<file path="src/rtl/bootrom_pkg.sv">
// Shared constants for the boot ROM: basic-computer opcodes, SPI base and the
// fixed boot image that the patch overlay sits on top of.
package bootrom_pkg;

    localparam int ROM_W = 16;

    localparam logic [ROM_W-1:0] I_BIT  = 16'h8000;
    localparam logic [ROM_W-1:0] OP_AND = 16'h0000;
    localparam logic [ROM_W-1:0] OP_ADD = 16'h1000;
    localparam logic [ROM_W-1:0] OP_LDA = 16'h2000;
    localparam logic [ROM_W-1:0] OP_STA = 16'h3000;
    localparam logic [ROM_W-1:0] OP_BUN = 16'h4000;
    localparam logic [ROM_W-1:0] OP_BSA = 16'h5000;
    localparam logic [ROM_W-1:0] OP_ISZ = 16'h6000;
    localparam logic [ROM_W-1:0] OP_CLE = 16'h7400;
    localparam logic [ROM_W-1:0] OP_CMA = 16'h7200;
    localparam logic [ROM_W-1:0] OP_CME = 16'h7100;
    localparam logic [ROM_W-1:0] OP_CIR = 16'h7080;
    localparam logic [ROM_W-1:0] OP_CIL = 16'h7040;
    localparam logic [ROM_W-1:0] OP_INC = 16'h7020;
    localparam logic [ROM_W-1:0] OP_SPA = 16'h7010;
    localparam logic [ROM_W-1:0] OP_SNA = 16'h7008;
    localparam logic [ROM_W-1:0] OP_SZA = 16'h7004;
    localparam logic [ROM_W-1:0] OP_HLT = 16'h7001;
    localparam logic [ROM_W-1:0] OP_INP = 16'hF800;
    localparam logic [ROM_W-1:0] OP_OUT = 16'hF400;
    localparam logic [ROM_W-1:0] OP_SKI = 16'hF200;

    localparam logic [7:0] SPI_BASE = 8'h90;

    // Anything past the end of the program reads as a halt.
    function automatic logic [ROM_W-1:0] rom_image(input int unsigned a);
        case (a)
            0:  return 16'hF200;
            1:  return 16'h4000;
            2:  return 16'hF800;
            3:  return 16'h1007;
            4:  return 16'hF400;
            5:  return 16'h3090;
            6:  return 16'h7010;
            7:  return 16'h0011;
            8:  return 16'h2007;
            9:  return 16'h000B;
            10: return 16'h7004;
            11: return 16'h0090;
            12: return 16'hA007;
            13: return 16'h9011;
            14: return 16'hB00B;
            15: return 16'h7200;
            16: return 16'h7008;
            17: return 16'h0007;
            18: return 16'h7080;
            19: return 16'hF400;
            20: return 16'h7400;
            21: return 16'h7040;
            22: return 16'hF400;
            23: return 16'h7020;
            24: return 16'h7100;
            25: return 16'h7040;
            26: return 16'hF400;
            27: return 16'h501E;
            28: return 16'h6091;
            29: return 16'h7001;
            30: return 16'h001C;
            31: return 16'hC01E;
            default: return OP_HLT;
        endcase
    endfunction

endpackage

</file>
<file path="src/rtl/bootrom_patch_if.sv">
// CPU-side bus of the boot ROM: access request, patch write data, lock pulse
// and the registered read/status outputs.
interface bootrom_patch_if #(
    parameter int DATA_W  = 16,
    parameter int ADDR_W  = 5,
    parameter int PATCH_N = 4
);
    localparam int CNT_W = $clog2(PATCH_N + 1);

    logic              cs;
    logic              we;
    logic [ADDR_W-1:0] addr;
    logic [DATA_W-1:0] din;
    logic              lock;
    logic [DATA_W-1:0] dout;
    logic              rd_valid;
    logic              locked;
    logic [CNT_W-1:0]  patch_cnt;
    logic              err;

    modport master (
        output cs, we, addr, din, lock,
        input  dout, rd_valid, locked, patch_cnt, err
    );

    modport slave (
        input  cs, we, addr, din, lock,
        output dout, rd_valid, locked, patch_cnt, err
    );
endinterface

</file>
<file path="src/rtl/bootrom_patch_cam.sv">
// Fully-associative patch table: per-entry valid/address/data with a
// combinational lookup. Which entry to write is decided by the caller.
module patch_cam #(
    parameter int DATA_W  = 16,
    parameter int ADDR_W  = 5,
    parameter int PATCH_N = 4,
    parameter int IDX_W   = 2
) (
    input  logic              clk,
    input  logic              rst_n,
    input  logic              wr_en,
    input  logic [IDX_W-1:0]  wr_idx,
    input  logic [ADDR_W-1:0] wr_addr,
    input  logic [DATA_W-1:0] wr_data,
    input  logic [ADDR_W-1:0] lookup_addr,
    output logic              hit,
    output logic [IDX_W-1:0]  hit_idx,
    output logic [DATA_W-1:0] hit_data
);
    logic [PATCH_N-1:0] valid;
    logic [ADDR_W-1:0]  tag  [PATCH_N];
    logic [DATA_W-1:0]  data [PATCH_N];

    always_ff @(posedge clk) begin
        if (!rst_n)
            valid <= '0;
        else if (wr_en)
            valid[wr_idx] <= 1'b1;
    end

    // Tag/data need no reset: an entry is ignored until its valid bit is set.
    always_ff @(posedge clk) begin
        if (wr_en) begin
            tag[wr_idx]  <= wr_addr;
            data[wr_idx] <= wr_data;
        end
    end

    always_comb begin
        hit      = 1'b0;
        hit_idx  = '0;
        hit_data = '0;
        for (int i = 0; i < PATCH_N; i++) begin
            if (valid[i] && tag[i] == lookup_addr) begin
                hit      = 1'b1;
                hit_idx  = IDX_W'(i);
                hit_data = data[i];
            end
        end
    end
endmodule

</file>
<file path="src/rtl/bootrom_patch.sv">
// Boot ROM with a write-once patch overlay: registered reads, patch
// allocation in fill order, lock and sticky error for dropped writes.
module bootrom_patch
    import bootrom_pkg::*;
#(
    parameter int DATA_W  = 16,
    parameter int ADDR_W  = 5,
    parameter int PATCH_N = 4
) (
    input logic            clk,
    input logic            rst_n,
    bootrom_patch_if.slave bus
);
    localparam int CNT_W = $clog2(PATCH_N + 1);
    localparam int IDX_W = (PATCH_N > 1) ? $clog2(PATCH_N) : 1;

    logic              rd_req;
    logic              wr_req;
    logic              has_room;
    logic              cam_we;
    logic              hit;
    logic [IDX_W-1:0]  hit_idx;
    logic [IDX_W-1:0]  wr_idx;
    logic [DATA_W-1:0] hit_data;
    logic [CNT_W-1:0]  cnt;

    assign rd_req   = bus.cs & ~bus.we;
    assign wr_req   = bus.cs & bus.we;
    assign has_room = cnt < CNT_W'(PATCH_N);

    // A hit rewrites its own entry, so an address never occupies two slots.
    assign cam_we = wr_req & ~bus.locked & (hit | has_room);
    assign wr_idx = hit ? hit_idx : cnt[IDX_W-1:0];

    patch_cam #(
        .DATA_W (DATA_W),
        .ADDR_W (ADDR_W),
        .PATCH_N(PATCH_N),
        .IDX_W  (IDX_W)
    ) u_cam (
        .clk        (clk),
        .rst_n      (rst_n),
        .wr_en      (cam_we),
        .wr_idx     (wr_idx),
        .wr_addr    (bus.addr),
        .wr_data    (bus.din),
        .lookup_addr(bus.addr),
        .hit        (hit),
        .hit_idx    (hit_idx),
        .hit_data   (hit_data)
    );

    assign bus.patch_cnt = cnt;

    // The lock samples the pre-edge locked value, so a same-cycle write lands first.
    always_ff @(posedge clk) begin
        if (!rst_n) begin
            bus.dout     <= '0;
            bus.rd_valid <= 1'b0;
            bus.locked   <= 1'b0;
            bus.err      <= 1'b0;
            cnt          <= '0;
        end else begin
            bus.rd_valid <= rd_req;
            if (rd_req)
                bus.dout <= hit ? hit_data : DATA_W'(rom_image(32'(bus.addr)));
            if (wr_req && (bus.locked || (!hit && !has_room)))
                bus.err <= 1'b1;
            if (cam_we && !hit)
                cnt <= cnt + 1'b1;
            if (bus.lock)
                bus.locked <= 1'b1;
        end
    end
endmodule

</file>
<file path="src/flat_wrapper.sv">
// flat-port wrapper written by rule: the top's interface ports become plain ports
module bootrom_patch_flat import bootrom_pkg::*;
#(
    parameter int DATA_W  = 16,
    parameter int ADDR_W  = 5,
    parameter int PATCH_N = 4
)
  (clk, rst_n, bus_cs, bus_we, bus_addr, bus_din, bus_lock, bus_dout, bus_rd_valid, bus_locked, bus_patch_cnt, bus_err);
  bootrom_patch_if #(.DATA_W(DATA_W), .ADDR_W(ADDR_W), .PATCH_N(PATCH_N)) bus_i ();
  input logic clk;
  input logic rst_n;
  input wire logic [$bits(bus_i.cs)-1:0] bus_cs;
  input wire logic [$bits(bus_i.we)-1:0] bus_we;
  input wire logic [$bits(bus_i.addr)-1:0] bus_addr;
  input wire logic [$bits(bus_i.din)-1:0] bus_din;
  input wire logic [$bits(bus_i.lock)-1:0] bus_lock;
  output wire logic [$bits(bus_i.dout)-1:0] bus_dout;
  output wire logic [$bits(bus_i.rd_valid)-1:0] bus_rd_valid;
  output wire logic [$bits(bus_i.locked)-1:0] bus_locked;
  output wire logic [$bits(bus_i.patch_cnt)-1:0] bus_patch_cnt;
  output wire logic [$bits(bus_i.err)-1:0] bus_err;
  assign bus_i.cs = bus_cs;
  assign bus_i.we = bus_we;
  assign bus_i.addr = bus_addr;
  assign bus_i.din = bus_din;
  assign bus_i.lock = bus_lock;
  assign bus_dout = bus_i.dout;
  assign bus_rd_valid = bus_i.rd_valid;
  assign bus_locked = bus_i.locked;
  assign bus_patch_cnt = bus_i.patch_cnt;
  assign bus_err = bus_i.err;
  bootrom_patch #(.DATA_W(DATA_W), .ADDR_W(ADDR_W), .PATCH_N(PATCH_N)) u_core (.clk(clk), .rst_n(rst_n), .bus(bus_i));
endmodule
</file>
<file path="config.mk">
export PLATFORM = ihp-sg13g2
export DESIGN_NAME = bootrom_patch_flat
export DESIGN_NICKNAME = d
export VERILOG_FILES = /design/src/rtl/bootrom_pkg.sv /design/src/rtl/bootrom_patch_if.sv /design/src/rtl/bootrom_patch_cam.sv /design/src/rtl/bootrom_patch.sv /design/src/flat_wrapper.sv
export SDC_FILE = /design/constraint.sdc
export NUM_CORES = 1
export LEC_CHECK = 0
export ABC_CLOCK_PERIOD_IN_PS = 1400
export BUFFER_PORTS_ARGS = -buffer_cell sg13g2_buf_2
export CAP_MARGIN = 20
export CORE_MARGIN = 20
export CORE_UTILIZATION = 54
export CTS_CLUSTER_DIAMETER = 30
export DETAILED_ROUTE_END_ITERATION = 10
export PLACE_DENSITY = 0.89
export REMOVE_ABC_BUFFERS = 1
export SYNTH_ARGS = -nofsm -noshare
export SYNTH_HDL_FRONTEND = slang
export SYNTH_SLANG_ARGS = --single-unit
</file>
<file path="constraint.sdc">
create_clock -name clk -period 1.4 [get_ports clk]
set_input_delay 0.07 -clock clk [delete_from_list [all_inputs] [get_ports clk]]
set_output_delay 0.07 -clock clk [all_outputs]
set_load 0.005 [all_outputs]
</file>
==> impl_results.rst, run 1 <==
.. list-table::
   :header-rows: 1

   * - Metric
     - Value
   * - Leading post-synthesis cells by cell area
     - sg13g2_dfrbpq_1 (51%), sg13g2_mux2_1 (15%), sg13g2_o21ai_1 (4.9%)
   * - Total length of routed wires
     - around 28000 um
   * - Wire length on Metal2
     - around 14000 um
   * - Filler Cell Count
     - around 610
   * - Global placement routability congestion
     - between 0.4 and 0.5
   * - Main combinational cell family by area after synthesis
     - multiplexers
   * - Combined area of all synthesized cells
     - about 11000 um^2
   * - Worst slew slack as a fraction of its limit
     - around four fifths
   * - Total length of routed Metal4 wires
     - between 3000 and 4000 um
   * - Final Worst Setup Slack
     - -0.3340 ns
   * - Library cell occupying the most area in the post-synthesis netlist
     - sg13g2_dfrbpq_1
   * - Post-DP HPWL
     - around 17000 um
   * - Number of antenna violations at the first check in global routing
     - 0
   * - Compound-cell area share of the yosys netlist
     - about an eighth
   * - Xor-xnor portion of the synthesized cell area
     - under 10%
   * - Number of CTS-inserted buffers
     - 17
   * - Area of the multi-input gates
     - about 4500 um^2
   * - Overall overflow remaining after global route
     - 0
   * - Maximum clock insertion buffer count
     - 2
   * - Area inside the core boundary
     - 18940 um^2
   * - Placement row count
     - 36
   * - Tap Cells
     - 0
   * - Achievable frequency
     - around 580 MHz
   * - Cell count after placement
     - ~800
   * - Placed cell area
     - ~12000 um^2
   * - Startpoint class of the critical path
     - flip-flop
   * - Area taken by flip-flops and latches
     - about 5400 um^2
   * - First DRT Iteration DRCs
     - just under 600
   * - Worst vdd rail ir drop
     - 7774 uV
   * - Synthesized area divided by synthesized cell count
     - 19.32 um^2
   * - Measured slew at the worst slew-check pin
     - 0.5289 ns
   * - Die Ht
     - around 180 um
   * - Leakage power figure
     - 440.7 nW
   * - Instance count of the mapped netlist
     - roughly 540
   * - Crit end category
     - flip-flop
   * - Library cells used by synthesis
     - 32
   * - Classification of the worst-slack hold path
     - input pin to flip-flop
   * - RSZ-0062 raised after global routing
     - yes
   * - Ratio of routed vias to standard cells
     - about 6.6
   * - Commonest non-fill, non-tap cells in the layout
     - sg13g2_tiehi (110), sg13g2_dfrbpq_1 (103), sg13g2_buf_1 (92)
   * - Via count of the first global-routing pass
     - 5411
   * - Routed wire per std cell
     - roughly 33 um
   * - Post-route worst hold slack
     - roughly 0.042 ns
   * - Number of synthesized register bits
     - between 100 and 150
   * - Total power per unit cell area
     - between 600 and 700 nW/um^2
   * - Clock root buffer master
     - sg13g2_buf_8
   * - Mux cell area share after synthesis
     - roughly 15%
   * - Setup slack after placement
     - -0.2094 ns
   * - Tcrit/Tclk final
     - 123.9%
   * - Port bufs
     - between 40 and 50
   * - Total Metal3 wirelength after detailed routing
     - 10330 um
   * - Clock transition at path regs
     - 0.03 ns
   * - Clock net sink count
     - 110
   * - TritonCTS clock tree
     - done
   * - Drt drc
     - 0
   * - Run status
     - finished, violations left
   * - Yosys top cell area share
     - about half
   * - Clk Latency, worst-skew pair
     - 0.31 ns
   * - Pins over their fanout limit
     - 1
   * - H-tree depth
     - 4
   * - Global-route wire length before repair
     - 39220 um
   * - Detailed-route via count
     - roughly 5700
   * - NumNets Final
     - 881
   * - Most common cell after layout, fill and taps aside
     - sg13g2_tiehi
   * - Initial standard-cell utilization of the core
     - between 50% and 60%
   * - Number of endpoints failing setup at the final stage
     - 106
   * - CP required
     - approximately 1.6 ns
   * - Highest net fanout along the worst path
     - 7
   * - Crit Path Class
     - flip-flop to flip-flop
   * - GRT Overall Usage
     - between 10% and 20%
   * - Worst endpoint data arrival time
     - between 1.5 and 2 ns
   * - Share of layout cells above drive strength 1
     - ~20%
   * - Antenna Violating Nets Remaining
     - 0
   * - Pin count of the biggest net entering global routing
     - 17
   * - YS warnings
     - 1
   * - Number of standard cells in the layout, taps in and fillers out
     - between 800 and 900
   * - Maximum capacitance violations
     - 0
   * - Violated checks
     - max-fanout violations, negative setup slack
   * - Horizontal die dimension
     - 179.5 um
   * - Clock period minus worst slack
     - between 1.5 and 2 ns
   * - Number of pins with negative max-slew slack in the final report
     - 0
   * - Post-Layout Inst Area
     - 14460 um^2
   * - First-pass detailed-route iteration total
     - 4
   * - Fraction of the yosys area taken by sequential cells
     - between 50% and 60%
   * - Die area
     - 32230 um^2
   * - End-of-flow core utilization
     - between 70% and 80%
   * - Number of hold violations in the final report
     - 0
   * - Number of top-level pins
     - between 40 and 50
   * - Layout overhead on the synthesized area
     - 37.59%
   * - Dominant register cell in the synthesized netlist
     - sg13g2_dfrbpq_1
   * - Simple-gate area share of the yosys netlist
     - between 10% and 20%
   * - Maximum clock skew at final layout
     - 0.01747 ns
   * - Antenna cells
     - 0
per-stage QoR:
stage          power (mW)  setup TNS, ns
6_report            8.751         -25.54
5_1_grt             8.951         -32.12
4_1_cts             8.599         -11.00
3_5_place_dp        5.912         -14.78
3_3_place_gp        5.846         -6.893
2_1_floorplan       5.529         -61.76
area by class of cell:
type,instances,share of cell area (%)
repair buffers,231,20.05
clock buffers,17,5.181
multi-input cells,364,31.05
tie cells,110,5.519
flip-flops and latches,110,37.34
inverters,21,0.7903
clock inverters,2,0.07526
synthesized netlist by cell type, types with 11 or more instances:
| cell | instances |
|---|---|
| sg13g2_nor2b_1 | 13 |
| sg13g2_a21oi_1 | 36 |
| sg13g2_mux2_1 | 85 |
| sg13g2_dfrbpq_1 | 110 |
| sg13g2_nand2_1 | 24 |
| sg13g2_nand2b_1 | 12 |
| sg13g2_buf_1 | 24 |
| sg13g2_buf_8 | 11 |
| sg13g2_a221oi_1 | 22 |
| sg13g2_xor2_1 | 19 |
| sg13g2_nor2_1 | 25 |
| sg13g2_and2_1 | 12 |
| sg13g2_o21ai_1 | 57 |
| sg13g2_inv_1 | 21 |
critical path, stage by stage, from the launching register on:
cell and delay [ns]:
sg13g2_dfrbpq_2 0.20, sg13g2_xor2_1 0.15, sg13g2_nor4_2 0.08, sg13g2_nand3_1 0.08, sg13g2_buf_2 0.12, sg13g2_nand4_1 0.25
sg13g2_a221oi_1 0.23, sg13g2_buf_4 0.21, sg13g2_buf_1 0.11, sg13g2_mux2_1 0.17
worst paths after layout:
check	start	end	slack (ns)	cells past startpoint
max	u_core.u_cam.tag[0][2]$_DFFE_PP_	u_core.u_cam.tag[2][0]$_DFFE_PP_	-0.33	9
min	bus_addr[1]	u_core.u_cam.tag[0][1]$_DFFE_PP_	0.04	2
max reg2reg	u_core.u_cam.tag[0][2]$_DFFE_PP_	u_core.u_cam.tag[2][0]$_DFFE_PP_	-0.33	9
min reg2reg	u_core.bus.err$_SDFFE_PN0P_	u_core.bus.err$_SDFFE_PN0P_	0.30	2
flip-flops by register name (all words and copies together), names as in the netlist:
register / cells
u_core.bus.locked: 1
u_core.u_cam.tag: 20
u_core.bus.patch_cnt: 3
u_core.bus.err: 1
u_core.bus.rd_valid: 1
u_core.u_cam.valid: 4
u_core.u_cam.data: 64
u_core.bus.dout: 16
cells by family (layout without fill, tap and decap cells):
kind of cell           count (synthesis)  in the layout
AO/OA/AOI/OAI                        129            129
AND/OR/NAND/NOR                      126            126
flip-flops                           110            110
multiplexers                          85             85
buffers and inverters                 69            271
XOR/XNOR                              24             24
other                                  1            110
routing by layer:
metal   track usage (%)  share of wire, %  up-vias
Metal2            29.98                50     2666
Metal1                -                 -     2530
Metal5                0              0.33        -
Metal3            14.49                36      439
Metal4            1.719                13       16
timing repair:
| item | in CTS | in global routing |
|---|---|---|
| hold buffers | 21 | 1 |
| pin swaps | 32 | 21 |
| setup endpoints to repair | 103 | 108 |
| resized for setup | 53 | 49 |
| setup buffers | 25 | 20 |
| endpoints found under the hold margin | 51 | 2 |
power breakdown:
part | switching [mW] | total (mW) | internal [mW]
registers | 0.219 | 5.12 | 4.90
clock network | 0.919 | 2.64 | 1.72
logic | 0.473 | 0.997 | 0.524
(Power assumes the default switching activity.)
==> run 2, diff against run 1 <==
Settings changed: ABC_CLOCK_PERIOD_IN_PS 1400 to 2200, CORE_UTILIZATION 54 to 55, PLACE_DENSITY 0.89 to 0.87, SETUP_SLACK_MARGIN from default to 0.05, TNS_END_PERCENT from default to 100.
Clock period 1.4 ns to 2.2 ns, I/O delays scaled along.
==> run 2 against run 1 <==
  * The flow finishes with violations (max-fanout violations)
  * Combinational power fell by 52%
  * Final area decreased by 15%
  * Hold slack got worse by 0.016 ns
  * Core utilization is 9.1 points lower
  * First-iteration DRC count fell by 58%
  * Via count is 19% lower
  * Flip-flop and latch count did not move
  * Total power decreased by 46%
  * Non-clock buffer count shrank 110
==> impl_results.rst, run 2 (same netlist as run 1, synthesis figures left out) <==
.. list-table::
   :header-rows: 1

   * - Metric
     - Value
   * - Initial standard-cell utilization of the core
     - roughly 58%
   * - Tap Cells
     - 0
   * - Antenna Violating Nets Remaining
     - 0
   * - Via count of the first global-routing pass
     - about 4600
   * - Crit Path Class
     - input pin to flip-flop
   * - Number of standard cells in the layout, taps in and fillers out
     - between 700 and 800
   * - Clk Latency, worst-skew pair
     - about 0.34 ns
   * - Tcrit/Tclk final
     - between 90% and 100%
   * - Maximum clock insertion buffer count
     - 2
   * - Pin count of the biggest net entering global routing
     - 17
   * - Startpoint class of the critical path
     - input pin
   * - Post-DP HPWL
     - between 10000 and 15000 um
   * - Clock period minus worst slack
     - 2.063 ns
   * - Layout overhead on the synthesized area
     - 16.67%
   * - Achievable frequency
     - between 400 and 500 MHz
   * - Measured slew at the worst slew-check pin
     - roughly 0.58 ns
   * - Run status
     - finished, violations left
   * - Detailed-route via count
     - 4565
   * - R2r setup slk
     - around 0.19 ns
   * - Drt drc
     - 0
   * - Final Worst Setup Slack
     - ~0.14 ns
   * - Number of endpoints failing setup at the final stage
     - 0
   * - Clock transition at path regs
     - about 0.04 ns
   * - CP required
     - roughly 2.4 ns
   * - Crit end category
     - flip-flop
   * - Number of pins with negative max-slew slack in the final report
     - 0
   * - Port bufs
     - 47
   * - Maximum clock skew at final layout
     - ~0.0036 ns
   * - Commonest non-fill, non-tap cells in the layout
     - sg13g2_dfrbpq_1 (110), sg13g2_tiehi (110), sg13g2_mux2_1 (85)
   * - Maximum capacitance violations
     - 0
   * - Filler Cell Count
     - about 850
   * - Max reg flops
     - 64
   * - Regs by FF count
     - u_core.u_cam.data x64, u_core.u_cam.tag x20, u_core.bus.dout x16
   * - Area inside the core boundary
     - 18230 um^2
   * - Total length of routed wires
     - roughly 20000 um
   * - Routed wire per std cell
     - ~26 um
   * - Die area
     - about 32000 um^2
   * - H-tree depth
     - 4
   * - Placement row count
     - 35
   * - NumNets Final
     - between 700 and 800
   * - Total power per unit cell area
     - 384.4 nW/um^2
   * - Origin of the worst min-delay path
     - bus_addr[3]
   * - Horizontal die dimension
     - 178.3 um
   * - Ratio of routed vias to standard cells
     - around 6.1
   * - Number of antenna violations at the first check in global routing
     - 0
   * - Reg with most FFs
     - u_core.u_cam.data
   * - Reg-to-Reg Start
     - u_core.u_cam.tag[1][1]$_DFFE_PP_
   * - Number of hold violations in the final report
     - 0
   * - Worst slew slack as a fraction of its limit
     - around 77%
   * - Worst endpoint data arrival time
     - between 2 and 2.5 ns
   * - Setup slack after placement
     - 0.2036 ns
   * - Pins over their fanout limit
     - 1
   * - GRT Overall Usage
     - 8.538%
   * - Tot Pwr
     - between 4 and 5 mW
   * - Number of CTS-inserted buffers
     - 17
   * - Worst vdd rail ir drop
     - between 3000 and 4000 uV
   * - Antenna cells
     - 0
   * - First-pass detailed-route iteration total
     - 4
   * - Number of top-level pins
     - 48
   * - Clock root buffer master
     - sg13g2_buf_4
   * - Violated checks
     - max-fanout violations
   * - RSZ-0062 raised after global routing
     - no
   * - Highest net fanout along the worst path
     - 8
   * - Overall overflow remaining after global route
     - 0
   * - Leakage power figure
     - around 440 nW
   * - Global placement routability congestion
     - 0.4920
   * - Share of layout cells above drive strength 1
     - a little under 10%
   * - First DRT Iteration DRCs
     - around 250
   * - Number of gates resized after cts
     - 0
   * - TritonCTS clock tree
     - done
   * - End-of-flow core utilization
     - 67.30%
   * - Cell count after placement
     - about 700
   * - Global-route wire length before repair
     - approximately 30000 um
   * - Worst setup path start
     - bus_addr[1]
   * - Classification of the worst-slack hold path
     - input pin to flip-flop
   * - Die Ht
     - ~180 um
   * - Clock net sink count
     - 110
-- run 2: layout make-up --
class	instances	area [um^2]	share of cell area, %
flip-flops and latches	110	5389	43.94
clock inverters	2	10.89	0.08876
inverters	21	114.3	0.9320
multi-input cells	364	4371	35.64
tie cells	110	798.3	6.509
repair buffers	121	1190	9.704
clock buffers	17	391.9	3.195
-- run 2: metal layers --
layer / global-route usage, % / wire [um] / vias up
Metal3: 13.23 / 8607 / 185
Metal2: 21.73 / 10060 / 2086
Metal5: 0 / 0 / -
Metal1: - / - / 2294
Metal4: 0.1866 / 1037 / 0
-- run 2: through the flow --
step | setup TNS, ns | hold WS [ns] | area (um^2)
finish | 0 | 0.02558 | 12270
global route | 0 | 0.007514 | 12270
CTS | 0 | 0.005401 | 12270
detailed placement | 0 | 0.2822 | 11490
global placement | 0 | 0.2697 | 11490
floorplan | -10.00 | 0.1946 | 10670
-- run 2: worst paths after layout --
kind	to	depth (start not counted)
worst max-delay path	u_core.u_cam.data[1][9]$_DFFE_PP_	10
worst min-delay path	u_core.u_cam.tag[1][3]$_DFFE_PP_	2
worst max register to register	u_core.u_cam.data[1][9]$_DFFE_PP_	8
worst min register to register	u_core.bus.dout[0]$_SDFFE_PN0P_	2
-- run 2: power by group --
part           total (mW)  switching (mW)  internal (mW)
Sequential           3.22           0.113           3.10
Clock                1.02           0.463          0.552
Combinational       0.481           0.218          0.263
-- run 2: critical path: stages --
cell and delay (ns):
sg13g2_dlygate4sd3_1 0.36, sg13g2_buf_2 0.11, sg13g2_xor2_1 0.12, sg13g2_nor4_2 0.20, sg13g2_nand3_1 0.26, sg13g2_nand2_2 0.11, sg13g2_or2_1 0.12, sg13g2_nand4_1 0.49
sg13g2_buf_4 0.25, sg13g2_mux2_1 0.16
-- run 2: what timing repair did --
item | 4_1_cts | 5_1_grt
hold buffers | 23 | 0
endpoints found under the hold margin | 67 | 0
setup buffers | 0 | 0
